## src/rtl/wm_pkg.sv

```systemverilog
// Shared definitions for the washing-machine controller and its cycle timer:
// timer state encoding, nominal phase durations and wash mode encodings.
package wm_pkg;

  typedef enum logic [1:0] {
    IDLE = 2'd0,
    RUN  = 2'd1,
    HOLD = 2'd2
  } timerState_t;

  localparam int unsigned FILL_TIME  = 5000000;
  localparam int unsigned WASH_TIME  = 15000000;
  localparam int unsigned RINSE_TIME = 10000000;
  localparam int unsigned SPIN_TIME  = 8000000;

  typedef enum logic [1:0] {
    NORMAL     = 2'd0,
    DELICATE   = 2'd1,
    HEAVY      = 2'd2,
    RINSE_ONLY = 2'd3
  } washMode_t;

endpackage

```

## src/rtl/wm_cycle_timer_if.sv

```systemverilog
// Timer interface between the washing-machine controller (master) and
// the cycle timer (slave).
interface wm_cycle_timer_if
  import wm_pkg::*;
#(
  parameter int CNT_W = 32
);

  logic             timer_start;
  logic [CNT_W-1:0] timer_value;
  logic             hold;
  logic             abort;
  logic             timer_done;
  logic             busy;
  logic [CNT_W-1:0] remaining;
  logic             phase;

  modport master (
    output timer_start, timer_value, hold, abort,
    input  timer_done, busy, remaining, phase
  );

  modport slave (
    input  timer_start, timer_value, hold, abort,
    output timer_done, busy, remaining, phase
  );

endinterface

```

## src/rtl/wm_tick_prescaler.sv

```systemverilog
// Divides clk down to a one-cycle tick every DIV enabled cycles.
// Only instantiated when WM_CYCLE_TIMER_PRESCALE_EN is defined.
module wm_tick_prescaler
  import wm_pkg::*;
#(
  parameter int DIV = 1000
) (
  input  logic clk,
  input  logic reset,
  input  logic i_clear,
  input  logic i_enable,
  output logic o_tick
);

  localparam logic [15:0] LAST = 16'(DIV - 1);

  logic [15:0] r_count;

  assign o_tick = (r_count == LAST);

  // Count enabled cycles, wrapping after the tick; a clear restarts the period.
  always_ff @(posedge clk or posedge reset) begin
    if (reset) begin
      r_count <= '0;
    end else if (i_clear) begin
      r_count <= '0;
    end else if (i_enable) begin
      if (o_tick) begin
        r_count <= '0;
      end else begin
        r_count <= r_count + 16'd1;
      end
    end
  end

endmodule

```

## src/rtl/wm_cycle_timer.sv

```systemverilog
// Programmable countdown timer answering the controller's timer interface.
// Define WM_CYCLE_TIMER_PRESCALE_EN to count ticks of PRESCALE_DIV clk
// cycles instead of single clk cycles.
module wm_cycle_timer
  import wm_pkg::*;
#(
  parameter int CNT_W        = 32,
  parameter int PHASE_LOG2   = 20,
  parameter int PRESCALE_DIV = 1000
) (
  input  logic               clk,
  input  logic               reset,
  wm_cycle_timer_if.slave    tif
);

  localparam logic [CNT_W-1:0] CNT_ONE = {{(CNT_W-1){1'b0}}, 1'b1};

  // Catch illegal configurations at elaboration time.
  if (PRESCALE_DIV < 2 || PRESCALE_DIV > 65535) begin : g_badDiv
    $error("PRESCALE_DIV out of range");
  end
  if (PHASE_LOG2 < 0 || PHASE_LOG2 >= CNT_W) begin : g_badPhase
    $error("PHASE_LOG2 out of range");
  end

  timerState_t      r_state;
  timerState_t      w_stateNext;
  logic [CNT_W-1:0] r_remaining;
  logic [CNT_W-1:0] w_remainingNext;
  logic [CNT_W-1:0] r_elapsed;
  logic [CNT_W-1:0] w_elapsedNext;
  logic             r_done;
  logic             w_doneNext;
  logic             w_tick;

`ifdef WM_CYCLE_TIMER_PRESCALE_EN
  logic w_prescaleTick;

  wm_tick_prescaler #(
    .DIV (PRESCALE_DIV)
  ) u_prescaler (
    .clk      (clk),
    .reset    (reset),
    .i_clear  (tif.abort | tif.timer_start),
    .i_enable ((r_state == RUN) && !tif.hold),
    .o_tick   (w_prescaleTick)
  );

  assign w_tick = (r_state == RUN) && w_prescaleTick;
`else
  assign w_tick = (r_state == RUN);
`endif

  // Next-state decode: abort beats start, start beats expiry, expiry beats hold.
  always_comb begin
    w_stateNext     = r_state;
    w_remainingNext = r_remaining;
    w_elapsedNext   = r_elapsed;
    w_doneNext      = 1'b0;
    if (tif.abort) begin
      w_stateNext     = IDLE;
      w_remainingNext = '0;
      w_elapsedNext   = '0;
    end else if (tif.timer_start) begin
      w_remainingNext = (tif.timer_value == '0) ? CNT_ONE : tif.timer_value;
      w_elapsedNext   = '0;
      w_stateNext     = tif.hold ? HOLD : RUN;
    end else begin
      case (r_state)
        RUN: begin
          if (w_tick && (r_remaining == CNT_ONE)) begin
            w_remainingNext = '0;
            w_elapsedNext   = r_elapsed + CNT_ONE;
            w_doneNext      = 1'b1;
            w_stateNext     = IDLE;
          end else if (tif.hold) begin
            w_stateNext = HOLD;
          end else if (w_tick) begin
            w_remainingNext = r_remaining - CNT_ONE;
            w_elapsedNext   = r_elapsed + CNT_ONE;
          end
        end
        HOLD: begin
          if (!tif.hold) begin
            w_stateNext = RUN;
          end
        end
        default: begin
          w_stateNext     = IDLE;
          w_remainingNext = '0;
        end
      endcase
    end
  end

  // State, counters and the registered done pulse.
  always_ff @(posedge clk or posedge reset) begin
    if (reset) begin
      r_state     <= IDLE;
      r_remaining <= '0;
      r_elapsed   <= '0;
      r_done      <= 1'b0;
    end else begin
      r_state     <= w_stateNext;
      r_remaining <= w_remainingNext;
      r_elapsed   <= w_elapsedNext;
      r_done      <= w_doneNext;
    end
  end

  assign tif.timer_done = r_done;
  assign tif.busy       = (r_state == RUN) || (r_state == HOLD);
  assign tif.remaining  = r_remaining;
  assign tif.phase      = r_elapsed[PHASE_LOG2];

endmodule

```

## src/flat_wrapper.sv

```systemverilog
// flat-port wrapper written by rule: the top's interface ports become plain ports
module wm_cycle_timer_flat import wm_pkg::*;
#(
  parameter int CNT_W        = 32,
  parameter int PHASE_LOG2   = 20,
  parameter int PRESCALE_DIV = 1000
)
  (clk, reset, tif_timer_start, tif_timer_value, tif_hold, tif_abort, tif_timer_done, tif_busy, tif_remaining, tif_phase);
  wm_cycle_timer_if #(.CNT_W(CNT_W)) tif_i ();
  input  logic clk;
  input  logic reset;
  input wire logic [$bits(tif_i.timer_start)-1:0] tif_timer_start;
  input wire logic [$bits(tif_i.timer_value)-1:0] tif_timer_value;
  input wire logic [$bits(tif_i.hold)-1:0] tif_hold;
  input wire logic [$bits(tif_i.abort)-1:0] tif_abort;
  output wire logic [$bits(tif_i.timer_done)-1:0] tif_timer_done;
  output wire logic [$bits(tif_i.busy)-1:0] tif_busy;
  output wire logic [$bits(tif_i.remaining)-1:0] tif_remaining;
  output wire logic [$bits(tif_i.phase)-1:0] tif_phase;
  assign tif_i.timer_start = tif_timer_start;
  assign tif_i.timer_value = tif_timer_value;
  assign tif_i.hold = tif_hold;
  assign tif_i.abort = tif_abort;
  assign tif_timer_done = tif_i.timer_done;
  assign tif_busy = tif_i.busy;
  assign tif_remaining = tif_i.remaining;
  assign tif_phase = tif_i.phase;
  wm_cycle_timer #(.CNT_W(CNT_W), .PHASE_LOG2(PHASE_LOG2), .PRESCALE_DIV(PRESCALE_DIV)) u_core (.clk(clk), .reset(reset), .tif(tif_i));
endmodule
```

## config.mk

```make
export PLATFORM = ihp-sg13g2
export DESIGN_NAME = wm_cycle_timer_flat
export DESIGN_NICKNAME = d
export VERILOG_FILES = /design/src/rtl/wm_pkg.sv /design/src/rtl/wm_cycle_timer_if.sv /design/src/rtl/wm_tick_prescaler.sv /design/src/rtl/wm_cycle_timer.sv /design/src/flat_wrapper.sv
export SDC_FILE = /design/constraint.sdc
export NUM_CORES = 1
export LEC_CHECK = 0
export ABC_CLOCK_PERIOD_IN_PS = 1700
export BUFFER_PORTS_ARGS = -buffer_cell sg13g2_buf_4
export CAP_MARGIN = 20
export CORE_UTILIZATION = 55
export CTS_CLUSTER_SIZE = 4
export DETAILED_ROUTE_END_ITERATION = 6
export GPL_TIMING_DRIVEN = 0
export HOLD_SLACK_MARGIN = 0.03
export PLACE_DENSITY = 0.8
export SYNTH_ARGS = -nofsm -noshare
export SYNTH_HDL_FRONTEND = slang
export SYNTH_SLANG_ARGS = --single-unit
```

## constraint.sdc

```tcl
create_clock -name clk -period 1.7 [get_ports clk]
set_input_delay 0.17 -clock clk [delete_from_list [all_inputs] [get_ports clk]]
set_output_delay 0.17 -clock clk [all_outputs]
set_load 0.03 [all_outputs]
```

==> flow_summary.toml, run 1 <==
[clock_tree]
htreeDepth = 3
cts-buffers-inserted = 9
clockBufferDepth = 2
clk-insertion-delay-late_ps = 240
root_buffer = "buf_4"
cts_sinks = 56
hold_buffers = 0
cts_tree = "built"
clkTransAtPathRegs_ps = 60

[yosys]
ys_seq_area_frac = 0.423
ys_types = 34
ys_warn_count = 1
synth-xor-area-share = 0.0224
yosysMostFrequentCell = "o21ai_1"
yosys-top-cells-count = "67 x o21ai_1, 56 x dfrbpq_1, 37 x a21oi_1, 36 x nor2_1, 25 x nand2_1"
synth_nets = 479
ys_top_cells_by_area = "dfrbpq_1 42%, o21ai_1 9.4%, a21oi_1 5.2%"
synth_top_area_share = 0.423
synth-seq-cells = 56
synth_compound_area_frac = 0.204
synth_top_area_cell = "dfrbpq_1"
synth.cell_area_sq_um = 6490
postSynthAreaPerCell_sq_um = 14.7
synth.area.mux_share = 0.00280
synth_comb_area_leader = "simple AND/OR/NAND/NOR gates"
yosys.area_share.simple = 0.278
synthFlopType = "dfrbpq_1"
postSynthCellCount = 442

[finish]
nets = 628
drive_above_1_share = 0.231
syn_to_final_growth_pct = 31.2
final_util = 0.745
antennaDiodeCount = 0
final_cell_area_sq_um = 8520

[floorplanning]
die_x_um = 144
dieArea_sq_um = 20600
core-area_sq_um = 11400
rows = 28
fp.dieH_um = 144
nWellTaps = 0
top_level_ports = 72
start_util = 0.568

[sta]
drv_fanout = 0
finalSetupTns_ps = -13.6
relSlewSlack = 0.842
rsz0062_at_grt = "true"
setup_slack_ps = -10.3
post-route-period-util = 1.01
skew_ps = 9.92
finalMaxSlewViolations = 0
tightest_slew_ps = 396
hold_violations = 0
max_freq_ghz = 0.585
setup_viol = 2
min_period_ps = 1710

[route]
drtPass1Iterations = 6
num_vias = 4177
ant_nets = 0
vias_per_cell = 7.09
wl_per_cell_um = 30.2
wirelength_um = 17800
drtIter0Drc = 490
drc = 0

[pwr]
ir_drop_mv = 4.08
p_per_area_nw_per_um2 = 333
leakagePower_uw = 0.250

[worst_setup_path]
path_class = "reg2reg"
start_kind = "register"
endpoint_kind = "register"
crit_fanout = 8
cp.arrival_ps = 1820
required_ps = 1810

[placement]
port_buffers = 71
gp_congestion = 0.522
dpl-instance-area_sq_um = 7770
place_hpwl_um = 13000

[grt]
grt-ovfl-total = 0
antenna_found_initial = 0
grt_pass1_wl_um = 25700
grt_pass1_vias = 3814
grt_usage = 0.111
grt_max_degree = 9

[status]
status = "finished with violations"
violations = "setup timing"

[min_path]
hp-class = "in2reg"

[job]
max_cap_viol_count = 0
## cell usage in the layout, fill, tap and decap left out, types with 4 or more instances in the layout
master,synthesis,layout
nand2b_1,8,8
a21oi_1,37,35
inv_1,14,14
buf_4,4,85
dfrbpq_2,0,11
nor4_1,15,13
nor4_2,2,4
buf_16,1,6
or3_1,14,14
nor2b_1,8,7
or4_1,6,6
nand2_1,25,25
buf_1,23,75
nor3_2,3,7
o21ai_1,67,67
a22oi_1,22,22
xnor2_1,7,7
nand4_1,10,10
buf_2,4,8
nand3_1,11,11
nor3_1,22,18
a21o_1,9,9
buf_8,3,8
dfrbpq_1,56,45
and2_1,16,16
nor2_1,36,34
or2_1,7,7
## cell families (layout without fill, tap and decap cells)
logic type,count (synthesis),after routing
xor gates and xnor gates,10,10
DFF,56,56
buffers and inverters,49,196
and+or+nand+nor,189,189
AOI/OAI and AO/OA,137,137
muxes,1,1
## timing repair
item | 4_1_cts | 5_1_grt
setup buffers | 15 | 21
endpoints found under the setup margin | 51 | 41
gates cloned | 0 | 0
pin swaps | 14 | 29
gates resized for setup | 32 | 30
## area by class of cell
cell class,count,area (sq um)
sequential,56,2760
inverter,14,76.2
fill,488,2910
multi-input combinational,337,3370
timing repair buffer,141,1790
buffer,32,396
clock buffer,9,131
## registers in the layout (all words and copies together), names as in the netlist
name                   cells
u_core.tif.remaining      32
u_core.r_elapsed          21
u_core.r_state             2
u_core.tif.timer_done      1
## path summary, 6_finish.rpt
kind                                    startpoint                       end  slack (ps)  cells past startpoint
min in group asynchronous                    reset  u_core.tif.remaining[26]         320                      3
setup / recovery           u_core.tif.remaining[8]  u_core.tif.remaining[30]         -10                     11
setup reg to reg           u_core.tif.remaining[8]  u_core.tif.remaining[30]         -10                     11
hold reg to reg               u_core.r_elapsed[13]      u_core.r_elapsed[13]         320                      2
max in group asynchronous                    reset      u_core.r_elapsed[16]         770                      5
hold / removal                  tif_timer_value[6]   u_core.tif.remaining[6]         160                      3
## through the flow
stage	worst slack (ps)	instances	hold WS [ps]	power, uW
floorplan	97.9	442	281	2110
global placement	-140	513	298	2290
detailed placement	-440	547	308	2310
CTS	11.8	569	151	2800
global route	-82.8	589	133	2910
finish	-10.3	589	157	2830
## worst max-delay path: stages, from the launching register on
cell and delay [ps]:
dfrbpq_2 210, nor4_2 180, nand4_1 160, buf_2 140
or4_1 200, buf_8 100, a21o_1 130, buf_8 100
buf_16 80, buf_16 70, o21ai_1 110, a21oi_1 100
## per-layer routing
layer / wire, um / up-vias / track usage
Metal5: 28 / - / 0
Metal4: 1970 / 6 / 0.0118
Metal3: 7200 / 324 / 0.161
Metal2: 8610 / 1919 / 0.289
Metal1: - / 1928 / -
## power breakdown
part           internal [uW]  switching, uW  total [uW]
sequential              1830           36.1        1860
combinational            216            270         486
clock                    196            288         484
total                   2240            594        2830
(Power assumes the default switching activity.)
==> run 2: changes to the inputs <==
Settings changed: CORE_ASPECT_RATIO set to 1.75.
==> run 2 against run 1 <==
Compared with the run above: the run still ends with setup timing unresolved; worst hold slack better by 57 ps; power up 8.4%; cell area up 0.94%; sequential share of layout area down 0.24 points; combinational power about the same; final cell count down 0.51%; via count down 0.17%; register-to-register slack about the same; maximum frequency down 0.16%; critical endpoint is now u_core.tif.remaining[12]; largest power group unchanged; highest routed layer unchanged.
==> flow_summary.toml, run 2 (synthesis results as in run 1) <==
[status]
status = "finished with violations"
violations = "setup timing"

[clock_tree]
cts_sinks = 56
clk-insertion-delay-late_ps = 180
cts_tree = "built"
root_buffer = "buf_8"
clockBufferDepth = 2
cts-buffers-inserted = 9
htreeDepth = 3
hold_buffers = 0
clkTransAtPathRegs_ps = 30

[route]
drtPass1Iterations = 5
drtIter0Drc = 337
drc = 0
wirelength_um = 17800
wl_per_cell_um = 30.4
vias_per_cell = 7.12
ant_nets = 0
num_vias = 4170

[sta]
skew_ps = 6.65
hold_ws_ps = 213
setup_viol = 4
tightest_slew_ps = 273
max_freq_ghz = 0.584
min_period_ps = 1710
finalMaxSlewViolations = 0
relSlewSlack = 0.891
drv_fanout = 0
setup_slack_ps = -13.1
hold_violations = 0
rsz0062_at_grt = "true"
post-route-period-util = 1.01

[job]
max_cap_viol_count = 0

[worst_setup_path]
r2r-end = "u_core.tif.remaining[12]"
crit_path_end = "u_core.tif.remaining[12]"
start_kind = "register"
required_ps = 1760
crit_fanout = 8
endpoint_kind = "register"
worstReg2RegStart = "u_core.tif.remaining[29]"
reg2reg_depth = 12
cp.arrival_ps = 1780
path_class = "reg2reg"
critPathLaunch = "u_core.tif.remaining[29]"
regToRegSetupSlack_ps = -10

[floorplanning]
rows = 37
die_x_um = 117
nWellTaps = 0
dieArea_sq_um = 20900
start_util = 0.569
fp.dieH_um = 179
core-area_sq_um = 11400
top_level_ports = 72

[placement]
port_buffers = 71
place_hpwl_um = 13400
gp_congestion = 0.538
dp_cells = 546
place_ws_ps = -471

[grt]
grt_pass1_wl_um = 27000
grt-ovfl-total = 0
grt_max_degree = 9
grt_pass1_vias = 3861
antenna_found_initial = 0
grt_usage = 0.119

[finish]
final_util = 0.753
largest_reg_flops = 32
nets = 625
antennaDiodeCount = 0
syn_to_final_growth_pct = 32.4
drive_above_1_share = 0.249
final_common_cell = "buf_4"
stdcell_count = 586
final_cell_mix = "77 x buf_4, 69 x buf_1, 67 x o21ai_1"

[pwr]
ir_drop_mv = 3.49
leakagePower_uw = 0.238
p_per_area_nw_per_um2 = 357
fin_total_pwr_uw = 3070

[min_path]
hp-class = "in2reg"
-- run 2: changes by cell type in the layout (fill, tap and decap cells not counted), moves of 2 or more --
cell,change
buf_8,+10
buf_4,-8
buf_1,-6
dfrbpq_1,-3
dfrbpq_2,+3
buf_2,+2
-- run 2: where the power goes --
group / switching (uW) / internal (uW)
logic: 271 / 214
clock network: 323 / 390
registers: 36.4 / 1840
-- run 2: how the worst min path moves through the flow --
stage / endpoint / from / slack [ps] / cells after the start
floorplan: u_core.r_elapsed[13] / u_core.r_elapsed[13] / 280 / 2
global placement: u_core.r_elapsed[13] / u_core.r_elapsed[13] / 290 / 2
detailed placement: u_core.r_elapsed[13] / u_core.r_elapsed[13] / 310 / 2
CTS: u_core.tif.remaining[1] / tif_timer_value[1] / 200 / 3
global route: u_core.tif.remaining[1] / tif_timer_value[1] / 210 / 3
finish: u_core.tif.remaining[1] / tif_timer_value[1] / 210 / 3
-- run 2: critical path: stages (launching register included) --
cell and delay (ps):
dfrbpq_1 230, nor3_2 190, nand2b_1 190, or4_1 240
buf_8 90, buf_16 70, a21o_1 130, buf_8 100
buf_16 80, buf_16 70, buf_1 60, o21ai_1 80
o21ai_1 50
-- run 2: repair_timing --
| action | 4_1_cts | 5_1_grt |
|---|---|---|
| setup endpoints to repair | 46 | 44 |
| resized for setup | 38 | 32 |
| setup buffers | 29 | 13 |
| pin swaps | 15 | 37 |
-- run 2: area by class of cell --
type,count,area (sq um)
inverter,14,76.2
timing repair buffer,141,1780
sequential,56,2770
fill,529,2810
buffer,29,367
multi-input combinational,337,3390
clock buffer,9,212
-- run 2: metrics by stage --
| stage | setup TNS, ps | area (sq um) |
|---|---|---|
| floorplan | 0 | 6490 |
| global placement | -7270 | 7520 |
| detailed placement | -14040 | 7760 |
| CTS | 0 | 8340 |
| global route | -935 | 8600 |
| finish | -33.8 | 8600 |
-- run 2: metal layers --
| metal | vias up | wire (um) | global-route usage |
|---|---|---|---|
| Metal5 | - | 31 | 0 |
| Metal2 | 1953 | 9490 | 0.357 |
| Metal3 | 277 | 6350 | 0.141 |
| Metal4 | 4 | 1950 | 0.0118 |
| Metal1 | 1936 | - | - |
==> run 3: changes to the inputs <==
Settings changed: CORE_ASPECT_RATIO 1.75 to 0.9, CORE_UTILIZATION 55 to 39, CTS_BUF_LIST set to sg13g2_buf_4 sg13g2_buf_8, PLACE_DENSITY 0.8 to not set.
==> run 3 against run 2 <==
Compared with the run above: the run now ends clean; combinational power down 1%; global-route usage down 3.0 points; sequential power about the same; non-clock buffer count down 2; die area up 29%; power down 7.8%; worst setup slack better by 40 ps; first-iteration DRC count down 19%; core utilization down 24 points.
==> flow_summary.toml, run 3 (synthesis results as in run 1) <==
[status]
status = "finished clean"

[placement]
dp_cells = 548
port_buffers = 71
dpl-instance-area_sq_um = 7780
place_ws_ps = -454
place_hpwl_um = 13500
gp_congestion = 0.499

[finish]
largest_reg_flops = 32
syn_to_final_growth_pct = 30.5
stdcell_count = 584
final_common_cell = "buf_4"
nets = 623
final_cell_mix = "84 x buf_4, 71 x buf_1, 67 x o21ai_1"
drive_above_1_share = 0.228
final_cell_area_sq_um = 8470
antennaDiodeCount = 0

[grt]
grt_max_degree = 9
grt_pass1_wl_um = 27300
antenna_found_initial = 0
grt-ovfl-total = 0
grt_usage = 0.0896
grt_pass1_vias = 4012

[sta]
min_period_ps = 1670
setup_viol = 0
relSlewSlack = 0.858
max_freq_ghz = 0.598
setup_slack_ps = 26.7
tightest_slew_ps = 356
finalSetupTns_ps = 0
finalMaxSlewViolations = 0
skew_ps = 6.57
hold_violations = 0
post-route-period-util = 0.984
rsz0062_at_grt = "true"
drv_fanout = 0

[worst_setup_path]
slowest_delay_ps = 250
path_delay_family = "simple AND/OR/NAND/NOR gates"
cp.arrival_ps = 1800
crit_chain = "nor4_2 > nand4_1 > buf_2 > or4_1 > buf_8 > a21o_1 > buf_8 > buf_16 > buf_16 > o21ai_1 > o21ai_1"
regToRegSetupSlack_ps = 30
crit_buf_inv = 5
start_kind = "register"
r2r-end = "u_core.tif.remaining[18]"
endpoint_kind = "register"
crit_slowest_cell = "or4_1"
crit_fanout = 8
worstReg2RegStart = "u_core.tif.remaining[14]"
reg2reg_depth = 11
required_ps = 1820
path_class = "reg2reg"

[clock_tree]
root_buffer = "buf_4"
htreeDepth = 3
hold_buffers = 0
clk-insertion-delay-late_ps = 240
cts_sinks = 56
cts_tree = "built"
clkTransAtPathRegs_ps = 50
clockBufferDepth = 2
cts-buffers-inserted = 9

[pwr]
internal-power_uw = 2230
power_frac_seq = 0.657
leakagePower_uw = 0.544
power.share.switching = 0.211
p_switching_uw = 597
clkPwrFrac = 0.174
p_per_area_nw_per_um2 = 334
ir_drop_mv = 11.7
p_comb_frac = 0.169

[min_path]
holdPathStages = 3
hp-start = "tif_timer_value[1]"
hold_path_end = "u_core.tif.remaining[1]"
hp-class = "in2reg"

[floorplanning]
top_level_ports = 72
fp.dieH_um = 157
core-area_sq_um = 16400
dieArea_sq_um = 26900
rows = 32
die_x_um = 171
start_util = 0.396
nWellTaps = 0

[route]
drtIter0Drc = 274
wl_per_cell_um = 30.1
wirelength_um = 17600
drtPass1Iterations = 4
drc = 0
num_vias = 3925
vias_per_cell = 6.72
ant_nets = 0

[job]
max_cap_viol_count = 0
[run 3: cell count changes in the layout (fill, tap and decap cells not counted), sizes merged]
cell  change
buf       -2
[run 3: what timing repair did]
action,in CTS,in global routing
gates resized for setup,28,31
setup buffers,13,18
pin swaps,15,26
endpoints found under the hold margin,0,0
setup endpoints to repair,51,44
cloned,0,0
[run 3: power by group through the flow]
| stage | clock network [uW] | logic, uW | registers [uW] |
|---|---|---|---|
| final | 491 | 479 | 1860 |
| after CTS | 501 | 453 | 1860 |
| after detailed placement | 0 | 430 | 1880 |
| after global placement | 0 | 407 | 1890 |
| after global routing | 544 | 516 | 1860 |
| after floorplan | 0 | 204 | 1910 |
[run 3: per-layer routing]
metal | routed length (um) | global-route usage | part of all wire
Metal4 | 712 | 0.000515 | 0.041
Metal5 | 23 | 0 | 0.0013
Metal3 | 8660 | 0.159 | 0.49
Metal2 | 8180 | 0.203 | 0.47
[run 3: per-stage QoR]
stage          total power, uW   util  hold slack [ps]
4_1_cts                   2810  0.496              137
3_3_place_gp              2290  0.459              299
6_report                  2830  0.518              147
2_1_floorplan             2110      -              281
5_1_grt                   2920  0.518              141
3_5_place_dp              2310  0.475              311
[run 3: worst reg2reg max path, stage by stage, from the launching register on]
cell	delay [ps]
dfrbpq_1	220
nor4_2	180
nand4_1	130
buf_2	120
or4_1	250
buf_8	100
a21o_1	130
buf_8	100
buf_16	80
buf_16	80
o21ai_1	100
o21ai_1	70
[run 3: area by class of cell]
cell class	instances	area [sq um]
Fill cell	969	7900
Multi-Input combinational cell	337	3370
Sequential cell	56	2760
Timing Repair Buffer	137	1750
Buffer	31	388
Clock buffer	9	131
Inverter	14	76.2
[run 3: how the worst max path moves through the flow]
stage                                         from                        to  slack, ps  cells after the start
final                     u_core.tif.remaining[14]  u_core.tif.remaining[18]         30                     11
after global placement                       reset   u_core.tif.remaining[9]       -190                      2
after CTS                        u_core.r_state[1]  u_core.tif.remaining[29]        0.8                     10
after floorplan           u_core.tif.remaining[13]  u_core.tif.remaining[30]        100                      9
after detailed placement  u_core.tif.remaining[10]  u_core.tif.remaining[18]       -450                     11
after global routing      u_core.tif.remaining[11]  u_core.tif.remaining[18]        -50                     11
